[src/rtl/fmdsp_iter_mac.sv]
// Multi-precision unsigned MAC: wide products are built from 1, 2 or 4 passes through
// one pipelined WxW core multiplier, then folded into a pre-shifted accumulator.
module fmdsp_iter_mac #(
  parameter int unsigned W       = 8,
  parameter int unsigned PIPES   = 2,
  parameter int unsigned ACC_W   = 4 * W + 8,
  parameter int unsigned SH_UNIT = 4
) (
  input  logic             clk,
  input  logic             rst_n,
  input  logic             start,
  input  logic [1:0]       mode,
  input  logic             mac,
  input  logic [1:0]       sh,
  input  logic [2*W-1:0]   a,
  input  logic [2*W-1:0]   b,
  output logic             busy,
  output logic             valid,
  output logic             err,
  output logic [ACC_W-1:0] out
);

  localparam int unsigned CntW = (PIPES < 4) ? 2 : $clog2(PIPES + 1);
  localparam int unsigned StW  = 2 * W + 3;
  localparam logic [CntW-1:0] DrainLast = CntW'(PIPES > 0 ? PIPES - 1 : 0);

  typedef enum logic [1:0] {StIdle, StIssue, StDrain, StDone} state_e;

  state_e             state_q, state_d;
  logic [2*W-1:0]     a_q, a_d, b_q, b_d;
  logic [1:0]         mode_q, mode_d, sh_q, sh_d;
  logic               mac_q, mac_d;
  logic [CntW-1:0]    cnt_q, cnt_d;
  logic [4*W-1:0]     prod_q, prod_d;
  logic [ACC_W-1:0]   acc_q, acc_d;
  logic               valid_q, valid_d, err_q, err_d;

  // Pass index bit 0 selects a1, bit 1 selects b1; weight in units of W is their sum.
  logic [W-1:0]       op_a, op_b;
  logic [1:0]         op_w;
  logic [CntW-1:0]    last_idx;
  logic [2*W-1:0]     core_p;

  always_comb begin
    op_a = cnt_q[0] ? a_q[2*W-1:W] : a_q[W-1:0];
    op_b = cnt_q[1] ? b_q[2*W-1:W] : b_q[W-1:0];
    op_w = {1'b0, cnt_q[0]} + {1'b0, cnt_q[1]};
    unique case (mode_q)
      2'd0:    last_idx = CntW'(0);
      2'd1:    last_idx = CntW'(1);
      default: last_idx = CntW'(3);
    endcase
  end

  assign core_p = (2 * W)'(op_a) * (2 * W)'(op_b);

  // Core pipeline carries {issue valid, weight, partial product}.
  logic [StW-1:0] st_in, st_out;
  assign st_in = {state_q == StIssue, op_w, core_p};

  if (PIPES == 0) begin : g_nopipe
    assign st_out = st_in;
  end else begin : g_pipe
    logic [StW-1:0] st_q [PIPES];
    always_ff @(posedge clk or negedge rst_n) begin
      if (!rst_n) begin
        for (int i = 0; i < int'(PIPES); i++) st_q[i] <= '0;
      end else begin
        st_q[0] <= st_in;
        for (int i = 1; i < int'(PIPES); i++) st_q[i] <= st_q[i-1];
      end
    end
    assign st_out = st_q[PIPES-1];
  end

  logic             pipe_vld;
  logic [1:0]       pipe_w;
  logic [2*W-1:0]   pipe_p;
  logic [4*W-1:0]   pipe_term;

  assign {pipe_vld, pipe_w, pipe_p} = st_out;
  assign pipe_term = (4 * W)'(pipe_p) << (32'(pipe_w) * W);

  always_comb begin
    state_d = state_q;
    a_d     = a_q;
    b_d     = b_q;
    mode_d  = mode_q;
    mac_d   = mac_q;
    sh_d    = sh_q;
    cnt_d   = cnt_q;
    prod_d  = prod_q;
    acc_d   = acc_q;
    valid_d = 1'b0;
    err_d   = 1'b0;

    if (pipe_vld) prod_d = prod_q + pipe_term;

    unique case (state_q)
      StIdle: begin
        if (start) begin
          if (mode == 2'd3) begin
            err_d = 1'b1;
          end else begin
            a_d     = a;
            b_d     = b;
            mode_d  = mode;
            mac_d   = mac;
            sh_d    = sh;
            cnt_d   = '0;
            prod_d  = '0;
            state_d = StIssue;
          end
        end
      end
      StIssue: begin
        cnt_d = cnt_q + CntW'(1);
        if (cnt_q == last_idx) begin
          cnt_d   = '0;
          state_d = (PIPES == 0) ? StDone : StDrain;
        end
      end
      StDrain: begin
        cnt_d = cnt_q + CntW'(1);
        if (cnt_q == DrainLast) begin
          cnt_d   = '0;
          state_d = StDone;
        end
      end
      StDone: begin
        // Last partial product landed on the edge entering this state.
        acc_d   = (mac_q ? (acc_q << (32'(sh_q) * SH_UNIT)) : '0) + ACC_W'(prod_q);
        valid_d = 1'b1;
        state_d = StIdle;
      end
      default: state_d = StIdle;
    endcase
  end

  always_ff @(posedge clk or negedge rst_n) begin
    if (!rst_n) begin
      state_q <= StIdle;
      a_q     <= '0;
      b_q     <= '0;
      mode_q  <= '0;
      mac_q   <= 1'b0;
      sh_q    <= '0;
      cnt_q   <= '0;
      prod_q  <= '0;
      acc_q   <= '0;
      valid_q <= 1'b0;
      err_q   <= 1'b0;
    end else begin
      state_q <= state_d;
      a_q     <= a_d;
      b_q     <= b_d;
      mode_q  <= mode_d;
      mac_q   <= mac_d;
      sh_q    <= sh_d;
      cnt_q   <= cnt_d;
      prod_q  <= prod_d;
      acc_q   <= acc_d;
      valid_q <= valid_d;
      err_q   <= err_d;
    end
  end

  assign busy  = (state_q != StIdle);
  assign valid = valid_q;
  assign err   = err_q;
  assign out   = acc_q;

endmodule
[config.mk]
export PLATFORM = ihp-sg13g2
export DESIGN_NAME = fmdsp_iter_mac
export DESIGN_NICKNAME = d
export VERILOG_FILES = /design/src/rtl/fmdsp_iter_mac.sv
export SDC_FILE = /design/constraint.sdc
export NUM_CORES = 1
export LEC_CHECK = 0
export BUFFER_PORTS_ARGS = -buffer_cell sg13g2_buf_2
export CAP_MARGIN = 20
export CELL_PAD_IN_SITES_DETAIL_PLACEMENT = 0
export CELL_PAD_IN_SITES_GLOBAL_PLACEMENT = 1
export CORE_MARGIN = 24
export CORE_UTILIZATION = 50
export CTS_BUF_LIST = sg13g2_buf_8
export DETAILED_ROUTE_END_ITERATION = 8
export HOLD_SLACK_MARGIN = 0.05
export PLACE_DENSITY = 0.95
export SETUP_SLACK_MARGIN = 0.4
export SLEW_MARGIN = 10
export SYNTH_ARGS = -nofsm -noshare
export SYNTH_HDL_FRONTEND = slang
export SYNTH_SLANG_ARGS = --single-unit
[constraint.sdc]
create_clock -name clk -period 3.65 [get_ports clk]
set_input_delay 0.5475 -clock clk [delete_from_list [all_inputs] [get_ports clk]]
set_output_delay 0.5475 -clock clk [all_outputs]
set_load 0.05 [all_outputs]
==> summary.md, run 1 <==
| Metric | Value |
|---|---|
| Result of the run | finished, violations left |
| Master cell of the clock root buffer | sg13g2_buf_8 |
| Rows | 57 |
| Worst-skew pair later-pin latency | 0.31 ns |
| Initial standard-cell utilization of the core | 51.0% |
| Core area | 47200 um^2 |
| Req. time, crit path | 3.84 ns |
| Wire length on Metal4 | 2680 um |
| Sum Neg Setup Slack | 0 ns |
| Average instance area after synthesis | 13.9 um^2 |
| Die outline width | 267 um |
| Worst clock skew | 0.0108 ns |
| Violated checks | fanout limit |
| Vert. Die Dim | 267 um |
| DP Worst Slack | 0.419 ns |
| Worst-path clk slew | 0.03 ns |
| Number of violations reported at the end of detailed-routing iteration 0 | 801 |
| HPWL Detailed | 36200 um |
| Total DRC errors in the routed layout | 0 |
| Reg2Reg Capture Point | prod_q[28]$_DFF_PN0_ |
| DR WL/cell | 25.7 um |
| Arrival time reported for the critical path endpoint | 3.28 ns |
| Endpoint with the worst hold slack | st_out[10]$_DFF_PN0_ |
| Startpoint class of the critical path | register |
| Primary FF master, synth | sg13g2_dfrbpq_1 |
| DRT Pass-1 Iters | 6 |
| Type of destination of the critical path | register |
| ANT cells | 0 |
| Total setup violations reported at the end of the flow | 0 |
| Final clock period utilization by the worst path | 84.6% |
| GRT overflow | 0 |
| Pins Over Slew Limit | 0 |
| Area growth from synthesis to final layout | 4.34% |
| Nets | 1816 |
| Post-Syn Instances | 1723 |
| Routed Metal3 length | 19000 um |
| WS Path Type | register to register |
| Fillers | 2646 |
| Drt via density | 6.61 |
| Yosys reg bits | 153 |
| Slack of the worst reg-to-reg path | 0.56 ns |
| Total of hold buffers inserted after clock tree synthesis | 0 |
| Number of hold-slack violations in the final timing report | 0 |
| Chain of cells forming the critical path | buf_1 > buf_1 > nor2b_1 > a22oi_1 > nor2_1 > nor4_1 > a221oi_1 > buf_2 > a21o_1 > a221oi_1 > nand2_2 > a221oi_1 > a221oi_1 > or2_1 > o21ai_1 > and4_1 > o21ai_1 > xnor2_1 > nor2_1 |
| Hold path start | g_pipe.st_q[29]$_DFF_PN0_ |
| Worst path setup slack after routing | 0.560 ns |
| Min cycle time layout | 3.09 ns |
| Maximum count of clock buffers along a single path | 3 |
| Worst slew pin tran | 0.413 ns |
| Num tapcells | 0 |
| Hold slack | 0.184 ns |
| Cell Count, Final, Fillers Out | 1781 |
| Antenna violations before repair | 0 |
| Number of cells on the worst hold path | 0 |
| Htree depth | 5 |
| Synth Cell Area | 24000 um^2 |
| Worst Path Max Fanout | 8 |
| TritonCTS clock tree | done |
| Die ar. | 71400 um^2 |
| Most repeated library cell on the critical path | sg13g2_a221oi_1 |
| IO Pins | 83 |
| Pin count of the biggest net entering global routing | 17 |
| Leading cell types in the layout, fill and taps excluded | 239 x sg13g2_nand2_1, 153 x sg13g2_dfrbpq_1, 149 x sg13g2_xnor2_1 |
| Count of nets left with antenna violations after detail routing | 0 |
| Cell at the slowest stage of the critical path | sg13g2_a22oi_1 |
| Port Buf Inserts | 82 |
| Count of warnings emitted by yosys | 1 |
| Clock sink total | 153 |
| Fraction of final layout cells sized beyond drive strength 1 | 9.77% |
| Number of global-route vias before repair | 11100 |
| Global-route usage over all layers | 8.24% |
| Most common cell after layout, fill and taps aside | sg13g2_nand2_1 |
| Placed cell count | 1705 |
| Pins over their fanout limit | 1 |
| Net count after synthesis | 1763 |
| Reg2Reg Depth | 19 |
| Crit-path max cell delay | 0.26 ns |
| FMAX | 324 MHz |
| RSZ-0062 raised after global routing | true |
| Worst max-slew margin expressed relative to the limit | 83.5% |
| Proportion of synthesized chip area in sequential cells | 31.2% |
| RePlAce Congestion | 0.520 |
| Number of distinct standard cells referenced by the synthesized netlist | 37 |
| Global-route wire length before repair | 72200 um |
| Wire length reported by the detailed router | 45800 um |
| Total vias in the final route | 11800 |
| Max-capacitance violation count | 0 |
| Total clock buffers created by CTS | 49 |
| Metal2 WL | 24100 um |
| Start of the worst register-to-register path | st_out[17]$_DFF_PN0_ |
| Worst hold-check path type | register to register |
==> area by class of cell <==
type	count	area, um^2	share of cell area, %
clock buffers	49	1160	4.61
clock inverters	7	38.1	0.152
inverters	61	332	1.32
multi-input cells	1297	14300	57.1
flip-flops and latches	153	7500	29.9
repair buffers	214	1730	6.89
==> logic make-up after synthesis <==
logic type,share of synthesized area (%)
compound gates,14.4
simple gates,22.9
flops,31.2
xor+xnor,12.0
mux,10.0
buf+inv,9.50
==> sequential cells by signal (all words and copies together), names as in the netlist <==
register,flops
g_pipe.st_q,19
b_q,16
a_q,16
cnt_q,2
out,40
sh_q,2
st_out,19
state_q,2
mode_q,2
prod_q,32
valid,1
err,1
mac_q,1
==> critical path, delay by kind of cell (launching register included) <==
| family | cells | cell delay (ns) |
|---|---|---|
| AO/OA/AOI/OAI | 8 | 1.22 |
| AND/OR/NAND/NOR | 7 | 0.92 |
| buffers and inverters | 3 | 0.50 |
| flip-flops | 1 | 0.21 |
| XOR/XNOR | 1 | 0.11 |
==> synthesized netlist by cell type, types with 8 or more instances <==
| master | instances | area share (%) |
|---|---|---|
| sg13g2_a21o_1 | 34 | 1.8 |
| sg13g2_a21oi_1 | 95 | 3.6 |
| sg13g2_a221oi_1 | 29 | 1.8 |
| sg13g2_a22oi_1 | 31 | 1.4 |
| sg13g2_and2_1 | 55 | 2.1 |
| sg13g2_buf_1 | 143 | 4.3 |
| sg13g2_buf_2 | 42 | 1.6 |
| sg13g2_buf_4 | 14 | 0.85 |
| sg13g2_buf_8 | 12 | 1.2 |
| sg13g2_dfrbpq_1 | 153 | 31 |
| sg13g2_inv_1 | 61 | 1.4 |
| sg13g2_mux2_1 | 75 | 5.7 |
| sg13g2_mux4_1 | 27 | 4.3 |
| sg13g2_nand2_1 | 239 | 7.2 |
| sg13g2_nand2b_1 | 22 | 0.83 |
| sg13g2_nand3_1 | 52 | 2.0 |
| sg13g2_nand3b_1 | 17 | 0.90 |
| sg13g2_nand4_1 | 8 | 0.36 |
| sg13g2_nor2_1 | 124 | 3.7 |
| sg13g2_nor2b_1 | 42 | 1.6 |
| sg13g2_nor3_1 | 29 | 1.1 |
| sg13g2_nor4_1 | 13 | 0.59 |
| sg13g2_o21ai_1 | 147 | 5.5 |
| sg13g2_or2_1 | 22 | 0.83 |
| sg13g2_xnor2_1 | 149 | 9.0 |
| sg13g2_xor2_1 | 50 | 3.0 |
==> timing repair <==
item	4_1_cts	5_1_grt
setup endpoints to repair	0	14
setup buffers	0	20
gates resized for setup	0	14
==> routing by layer <==
metal | up-vias | global-route usage, % | part of all wire, %
Metal5 | - | 0 | 0.087
Metal4 | 4 | 0.227 | 5.8
Metal3 | 466 | 12.2 | 41
Metal2 | 5287 | 21.5 | 53
Metal1 | 6008 | - | -
==> per-stage QoR <==
| step | util (%) | cell area (um^2) |
|---|---|---|
| floorplan | - | 24000 |
| global placement | 50.1 | 23600 |
| detailed placement | 50.1 | 23600 |
| CTS | 52.7 | 24800 |
| global route | 53.2 | 25100 |
| finish | 53.2 | 25100 |
==> worst max path at each step <==
stage                               startpoint                        end  cells past startpoint
after floorplan             out[2]$_DFFE_PN0P_        out[39]$_DFFE_PN0P_                     20
after global placement    cnt_q[1]$_DFFE_PN0P_  g_pipe.st_q[32]$_DFF_PN0_                     18
after detailed placement  cnt_q[1]$_DFFE_PN0P_  g_pipe.st_q[32]$_DFF_PN0_                     18
after CTS                 cnt_q[1]$_DFFE_PN0P_  g_pipe.st_q[32]$_DFF_PN0_                     18
after global routing      cnt_q[1]$_DFFE_PN0P_  g_pipe.st_q[33]$_DFF_PN0_                     18
final                     st_out[17]$_DFF_PN0_       prod_q[28]$_DFF_PN0_                     19
Power of run 1 is left out: the tool's default activity adds up to more than one toggle a clock period on the data nets, which glitch-free logic cannot reach.
==> run 2, diff against run 1 <==
--- a/config.mk
+++ b/config.mk
@@ -5,16 +5,17 @@
 export SDC_FILE = /design/constraint.sdc
 export NUM_CORES = 1
 export LEC_CHECK = 0
+export ABC_AREA = 1
 export BUFFER_PORTS_ARGS = -buffer_cell sg13g2_buf_2
 export CAP_MARGIN = 20
 export CELL_PAD_IN_SITES_DETAIL_PLACEMENT = 0
 export CELL_PAD_IN_SITES_GLOBAL_PLACEMENT = 1
 export CORE_MARGIN = 24
-export CORE_UTILIZATION = 50
+export CORE_UTILIZATION = 48
 export CTS_BUF_LIST = sg13g2_buf_8
 export DETAILED_ROUTE_END_ITERATION = 8
 export HOLD_SLACK_MARGIN = 0.05
-export PLACE_DENSITY = 0.95
+export PLACE_DENSITY = 0.94
 export SETUP_SLACK_MARGIN = 0.4
 export SLEW_MARGIN = 10
 export SYNTH_ARGS = -nofsm -noshare
==> constraint.sdc (replaced) <==
create_clock -name clk -period 3.2 [get_ports clk]
set_input_delay 0.48 -clock clk [delete_from_list [all_inputs] [get_ports clk]]
set_output_delay 0.48 -clock clk [all_outputs]
set_load 0.05 [all_outputs]
==> summary.md, run 2 <==
| Metric | Value |
|---|---|
| Worst path setup slack after routing | -0.516 ns (-1.08 ns) |
| RSZ-0062 raised after global routing | true |
| Primary FF master, synth | sg13g2_dfrbpq_1 |
| Total of hold buffers inserted after clock tree synthesis | 0 (unchanged) |
| WS Path Type | register to register |
| Proportion of synthesized chip area in sequential cells | 35.4% (+4.2 points) |
| Post-Syn Instances | 1675 (-2.8%) |
| Maximum count of clock buffers along a single path | 3 (unchanged) |
| Number of global-route vias before repair | 11700 (+5.8%) |
| Fraction of final layout cells sized beyond drive strength 1 | 17.5% (+7.7 points) |
| Antenna violations before repair | 0 (unchanged) |
| Worst Path Max Fanout | 5 (-3) |
| Cell Count, Final, Fillers Out | 2166 (+22%) |
| Post-synth top area share | 35.4% (+4.2 points) |
| Vert. Die Dim | 258 um (-3.4%) |
| TritonCTS clock tree | done |
| GRT overflow | 0 (unchanged) |
| IO Pins | 83 (unchanged) |
| Max-capacitance violation count | 0 (unchanged) |
| Worst clock skew | 0.00893 ns (-0.00186 ns) |
| DR WL/cell | 23.2 um (-9.9%) |
| Total vias in the final route | 12900 (+9.4%) |
| Crit. Startpoint | sh_q[0]$_DFFE_PN0P_ |
| Count of warnings emitted by yosys | 1 (unchanged) |
| Startpoint class of the critical path | register |
| Pins Over Slew Limit | 0 (unchanged) |
| Hold path start | g_pipe.st_q[20]$_DFF_PN0_ |
| Placed cell count | 1788 (+4.9%) |
| Number of hold-slack violations in the final timing report | 0 (unchanged) |
| Count of nets left with antenna violations after detail routing | 0 (unchanged) |
| Biggest area contributors in the synthesized netlist | sg13g2_dfrbpq_1 35%, sg13g2_nand2_1 11%, sg13g2_nor2_1 7.5% |
| Sequential standard cell area | 7510 um^2 (+0.19%) |
| FMAX | 269 MHz (-17%) |
| Average instance area after synthesis | 12.6 um^2 (-9.4%) |
| Ranking of synthesized cells by instance count | 307 x sg13g2_nand2_1, 219 x sg13g2_nor2_1, 171 x sg13g2_inv_1, 153 x sg13g2_a21oi_1, 153 x sg13g2_dfrbpq_1 |
| Most common cell after layout, fill and taps aside | sg13g2_buf_1 |
| Pin count of the biggest net entering global routing | 17 (unchanged) |
| HPWL Detailed | 32900 um (-9.1%) |
| Fillers | 2219 (-16%) |
| RePlAce Congestion | 0.514 (-1.2%) |
| Total setup violations reported at the end of the flow | 6 (+6) |
| Min cycle time layout | 3.72 ns (+0.627 ns) |
| Start of the worst register-to-register path | sh_q[0]$_DFFE_PN0P_ |
| Worst-skew pair later-pin latency | 0.31 ns (about the same) |
| Total DRC errors in the routed layout | 0 (unchanged) |
| Synth Cell Area | 21200 um^2 (-12%) |
| Worst-path clk slew | 0.03 ns (about the same) |
| Core area | 42800 um^2 (-9.2%) |
| Number of flip-flops in the largest register | 40 (unchanged) |
| Master cell of the clock root buffer | sg13g2_buf_8 |
| Worst max-slew margin expressed relative to the limit | 87.5% (+4.0 points) |
| Most frequent cell after synthesis | sg13g2_nand2_1 |
| Worst slew pin tran | 0.312 ns (-0.101 ns) |
| Cell type contributing the most total cell area after synthesis | sg13g2_dfrbpq_1 |
| Yosys reg bits | 153 (unchanged) |
| Wire length reported by the detailed router | 50200 um (+9.6%) |
| Port Buf Inserts | 82 (unchanged) |
| Clock sink total | 153 (unchanged) |
| Req. time, crit path | 3.38 ns (-0.46 ns) |
| Cell at the slowest stage of the critical path | sg13g2_dfrbpq_2 |
| Drt via density | 5.94 (-10%) |
| Nets | 2201 (+21%) |
| Most repeated library cell on the critical path | sg13g2_buf_1 |
| Violated checks | fanout limit, setup timing |
| Pins over their fanout limit | 1 (unchanged) |
| Arrival time reported for the critical path endpoint | 3.89 ns (+0.61 ns) |
| Num tapcells | 0 (unchanged) |
| Number of violations reported at the end of detailed-routing iteration 0 | 1006 (+26%) |
| ANT cells | 0 (unchanged) |
| Combined area of the multi-input logic cells | 12400 um^2 (-13%) |
| Buffering stage count on the worst path with inverters included | 38 (+35) |
| Crit-path max cell delay | 0.23 ns (-0.03 ns) |
| Number of distinct standard cells referenced by the synthesized netlist | 34 (-8.1%) |
| Global-route wire length before repair | 72700 um (+0.80%) |
| Rows | 54 (-5.3%) |
| Worst hold-check path type | register to register |
| DRT Pass-1 Iters | 5 (-1) |
| Final clock period utilization by the worst path | 116% (+31 points) |
| Leading cell types in the layout, fill and taps excluded | 338 x sg13g2_buf_1, 228 x sg13g2_nand2_1, 209 x sg13g2_nor2_1 |
| Result of the run | finished, violations left |
| Net count after synthesis | 1715 (-2.7%) |
| Die outline width | 258 um (-3.4%) |
| Htree depth | 5 (unchanged) |
| Initial standard-cell utilization of the core | 49.5% (-1.5 points) |
| Type of destination of the critical path | register |
| Area growth from synthesis to final layout | 25.3% |
| Total clock buffers created by CTS | 49 (unchanged) |
| Global-route usage over all layers | 9.18% (+0.94 points) |
| Family with the most delay on the worst path | buffers and inverters |
| Die ar. | 66600 um^2 (-6.8%) |
==> run 2: cell types whose count changed in the layout (fill, tap and decap cells not counted), sizes merged, moves of 22 or more <==
cell / change
nor2: +94
and2: -22
o21ai: -59
buf: +295
xnor2: -70
xor2: +24
nand2: +79
mux4: -27
mux2: -39
inv: +115
nand2b: +68
a21oi: +57
==> run 2: stage by stage <==
| stage | TNS (ns) | hold WS [ns] | cell area (um^2) | worst slack (ns) | utilization (%) |
|---|---|---|---|---|---|
| CTS | 0 | 0.184 | 25000 | 0.231 | 58.5 |
| global placement | 0 | 0.184 | 22000 | 0.133 | 51.4 |
| floorplan | 0 | 0.184 | 21200 | 0.401 | - |
| global route | -5.37 | 0.185 | 26500 | -0.624 | 62.0 |
| detailed placement | -0.000864 | 0.185 | 22000 | -0.000864 | 51.4 |
| finish | -1.79 | 0.189 | 26500 | -0.516 | 62.0 |
==> run 2: logic make-up (layout without fill, tap and decap cells) <==
kind of cell	Yosys count	in the layout	share of synthesized area [%]
xor+xnor	153	153	10.5
compound gates	288	288	13.1
flops	153	153	35.4
mux	37	37	3.17
buf+inv	250	741	7.87
simple gates	794	794	29.9
==> run 2: timing repair <==
item	in CTS	in global routing
gates resized for setup	55	179
pin swaps	50	73
setup buffers	228	94
setup endpoints to repair	21	41
==> run 2: routing by layer <==
| layer | vias up | track usage [%] | routed length (um) |
|---|---|---|---|
| Metal2 | 5752 | 23.7 | 25500 |
| Metal5 | - | 0 | 18 |
| Metal1 | 6405 | - | - |
| Metal4 | 6 | 1.13 | 5670 |
| Metal3 | 709 | 13.2 | 19000 |
==> run 2: layout make-up <==
type / instances / share of cell area [%]
clock buffer: 49 / 4.36
clock inverter: 7 / 0.144
timing repair buffer: 509 / 16.5
multi-input combinational: 1272 / 46.9
inverter: 176 / 3.77
sequential: 153 / 28.3
==> run 2: path summary, 6_finish.rpt <==
check,end,slack [ns],cells after the start
min,st_out[1]$_DFF_PN0_,0.19,0
min reg2reg,st_out[1]$_DFF_PN0_,0.19,0
max in group asynchronous,out[21]$_DFFE_PN0P_,1.87,5
min in group asynchronous,prod_q[23]$_DFF_PN0_,0.61,2
max,out[2]$_DFFE_PN0P_,-0.52,43
max reg2reg,out[2]$_DFFE_PN0P_,-0.52,43
==> run 2: worst register-to-register path: cells and delay by family (launching register included) <==
family	cells	stage delay (ns)
XOR/XNOR	1	0.11
flip-flops	1	0.23
buffers and inverters	38	2.83
AND/OR/NAND/NOR	2	0.20
AO/OA/AOI/OAI	2	0.24
Power of run 2 is left out for the same reason.
==> run 3, diff against run 2 <==
--- a/config.mk
+++ b/config.mk
@@ -10,7 +10,6 @@
 export CAP_MARGIN = 20
 export CELL_PAD_IN_SITES_DETAIL_PLACEMENT = 0
 export CELL_PAD_IN_SITES_GLOBAL_PLACEMENT = 1
-export CORE_MARGIN = 24
 export CORE_UTILIZATION = 48
 export CTS_BUF_LIST = sg13g2_buf_8
 export DETAILED_ROUTE_END_ITERATION = 8
==> summary.md, run 3 (same netlist as run 2, synthesis figures left out) <==
| Metric | Value |
|---|---|
| GRT overflow | 0 (unchanged) |
| Die outline width | 245 um (-5.0%) |
| Drt via density | 5.91 (-0.61%) |
| Worst-skew pair later-pin latency | 0.31 ns (about the same) |
| Type of destination of the critical path | register |
| Maximum count of clock buffers along a single path | 3 (unchanged) |
| Worst max-slew margin expressed relative to the limit | 86.7% (-0.85 points) |
| Total setup violations reported at the end of the flow | 20 (+14) |
| Min cycle time layout | 3.66 ns (-0.0584 ns) |
| Total of hold buffers inserted after clock tree synthesis | 0 (unchanged) |
| Worst Path Max Fanout | 6 (+1) |
| Number of hold-slack violations in the final timing report | 0 (unchanged) |
| Req. time, crit path | 3.39 ns (about the same) |
| Antenna violations before repair | 0 (unchanged) |
| Initial standard-cell utilization of the core | 48.6% (-0.90 points) |
| Result of the run | finished, violations left |
| Number of violations reported at the end of detailed-routing iteration 0 | 955 (-5.1%) |
| DR WL/cell | 23.2 um (+0.14%) |
| Number of global-route vias before repair | 11800 (+0.91%) |
| Nets | 2214 (+0.59%) |
| Total DRC errors in the routed layout | 0 (unchanged) |
| Area growth from synthesis to final layout | 24.9% |
| Htree depth | 5 (unchanged) |
| Leading cell types in the layout, fill and taps excluded | 359 x sg13g2_buf_1, 244 x sg13g2_nand2_1, 209 x sg13g2_nor2_1 |
| TritonCTS clock tree | done |
| RSZ-0062 raised after global routing | true |
| Port Buf Inserts | 82 (unchanged) |
| Count of nets left with antenna violations after detail routing | 0 (unchanged) |
| Arrival time reported for the critical path endpoint | 3.84 ns (-0.05 ns) |
| IO Pins | 83 (unchanged) |
| Clock sink total | 153 (unchanged) |
| Worst slew pin tran | 0.333 ns (+0.0213 ns) |
| Most common cell after layout, fill and taps aside | sg13g2_buf_1 |
| Master cell of the clock root buffer | sg13g2_buf_8 |
| Placed standard-cell area | 22000 um^2 (-0.12%) |
| Max-capacitance violation count | 0 (unchanged) |
| Core area | 43600 um^2 (+1.9%) |
| Pins over their fanout limit | 1 (unchanged) |
| DRT Pass-1 Iters | 5 (unchanged) |
| Worst clock skew | 0.0134 ns (+0.00452 ns) |
| Wire length reported by the detailed router | 50600 um (+0.79%) |
| FMAX | 273 MHz (+1.6%) |
| Number of flip-flops in the largest register | 40 (unchanged) |
| Violated checks | fanout limit, setup timing |
| RePlAce Congestion | 0.532 (+3.5%) |
| Worst-path clk slew | 0.03 ns (about the same) |
| Cell at the slowest stage of the critical path | sg13g2_dfrbpq_2 |
| Vert. Die Dim | 245 um (-5.0%) |
| Total clock buffers created by CTS | 49 (unchanged) |
| ANT cells | 0 (unchanged) |
| Crit-path max cell delay | 0.19 ns (-0.04 ns) |
| Total vias in the final route | 12900 (+0.031%) |
| Global-route wire length before repair | 73900 um (+1.6%) |
| Rows | 55 (+1.9%) |
| Pin count of the biggest net entering global routing | 17 (unchanged) |
| Startpoint class of the critical path | register |
| Fraction of final layout cells sized beyond drive strength 1 | 16.1% (-1.4 points) |
| WS Path Type | register to register |
| Fillers | 2291 (+3.2%) |
| Die ar. | 60000 um^2 (-9.8%) |
| Final clock period utilization by the worst path | 114% (-1.8 points) |
| Worst hold-check path type | register to register |
| Global-route usage over all layers | 10.3% (+1.1 points) |
| Worst path setup slack after routing | -0.458 ns (+0.0584 ns) |
| Num tapcells | 0 (unchanged) |
| Pins Over Slew Limit | 0 (unchanged) |
| HPWL Detailed | 32800 um (-0.34%) |
| Final instance area | 26400 um^2 (-0.36%) |
==> run 3: stage by stage <==
step                      util, %  hold WS, ns  setup TNS [ns]  setup WS (ns)  std cells
after CTS                    57.8        0.187               0          0.211       2084
after global placement       50.4        0.184               0          0.100       1782
after global routing         60.6        0.194           -8.11         -0.590       2180
after floorplan                 -        0.184               0          0.401       1675
final                        60.6        0.188           -3.59         -0.458       2180
after detailed placement     50.4        0.184         -0.0825        -0.0438       1782
==> run 3: layer usage <==
layer	share of wire, %	wire length (um)	up-vias	track usage, %
Metal5	0.055	28	-	0
Metal4	12	6310	10	2.44
Metal3	37	18900	736	14.0
Metal2	50	25400	5705	26.2
Metal1	-	-	6425	-
==> run 3: cell type report <==
cell class	instances	area (um^2)	share of cell area, %
clock buffer	49	1160	4.37
timing repair buffer	522	4360	16.5
multi-input combinational	1272	12400	46.8
clock inverter	8	43.5	0.165
inverter	176	992	3.75
sequential	153	7510	28.4
==> run 3: worst max-delay path: cells and delay by family, from the launching register on <==
family                    cells  cell delay [ns]
buffers and inverters        40             2.90
DFF                           1             0.19
and+or+nand+nor               2             0.18
xor gates and xnor gates      1             0.15
AOI/OAI and AO/OA             1             0.09
==> run 3: final timing paths <==
check / from / to / slack (ns) / depth (start not counted)
setup reg to reg: sh_q[0]$_DFFE_PN0P_ / out[1]$_DFFE_PN0P_ / -0.46 / 44
max in group asynchronous: rst_n / b_q[3]$_DFFE_PN0P_ / 1.91 / 4
hold / removal: g_pipe.st_q[31]$_DFF_PN0_ / st_out[12]$_DFF_PN0_ / 0.19 / 0
setup / recovery: sh_q[0]$_DFFE_PN0P_ / out[1]$_DFFE_PN0P_ / -0.46 / 44
min in group asynchronous: rst_n / g_pipe.st_q[20]$_DFF_PN0_ / 0.50 / 1
hold reg to reg: g_pipe.st_q[31]$_DFF_PN0_ / st_out[12]$_DFF_PN0_ / 0.19 / 0
==> run 3: what timing repair did <==
item,4_1_cts,5_1_grt
pin swaps,49,63
gates resized for setup,66,129
setup buffers,245,96
endpoints found under the setup margin,23,41
Power of run 3 is left out for the same reason.
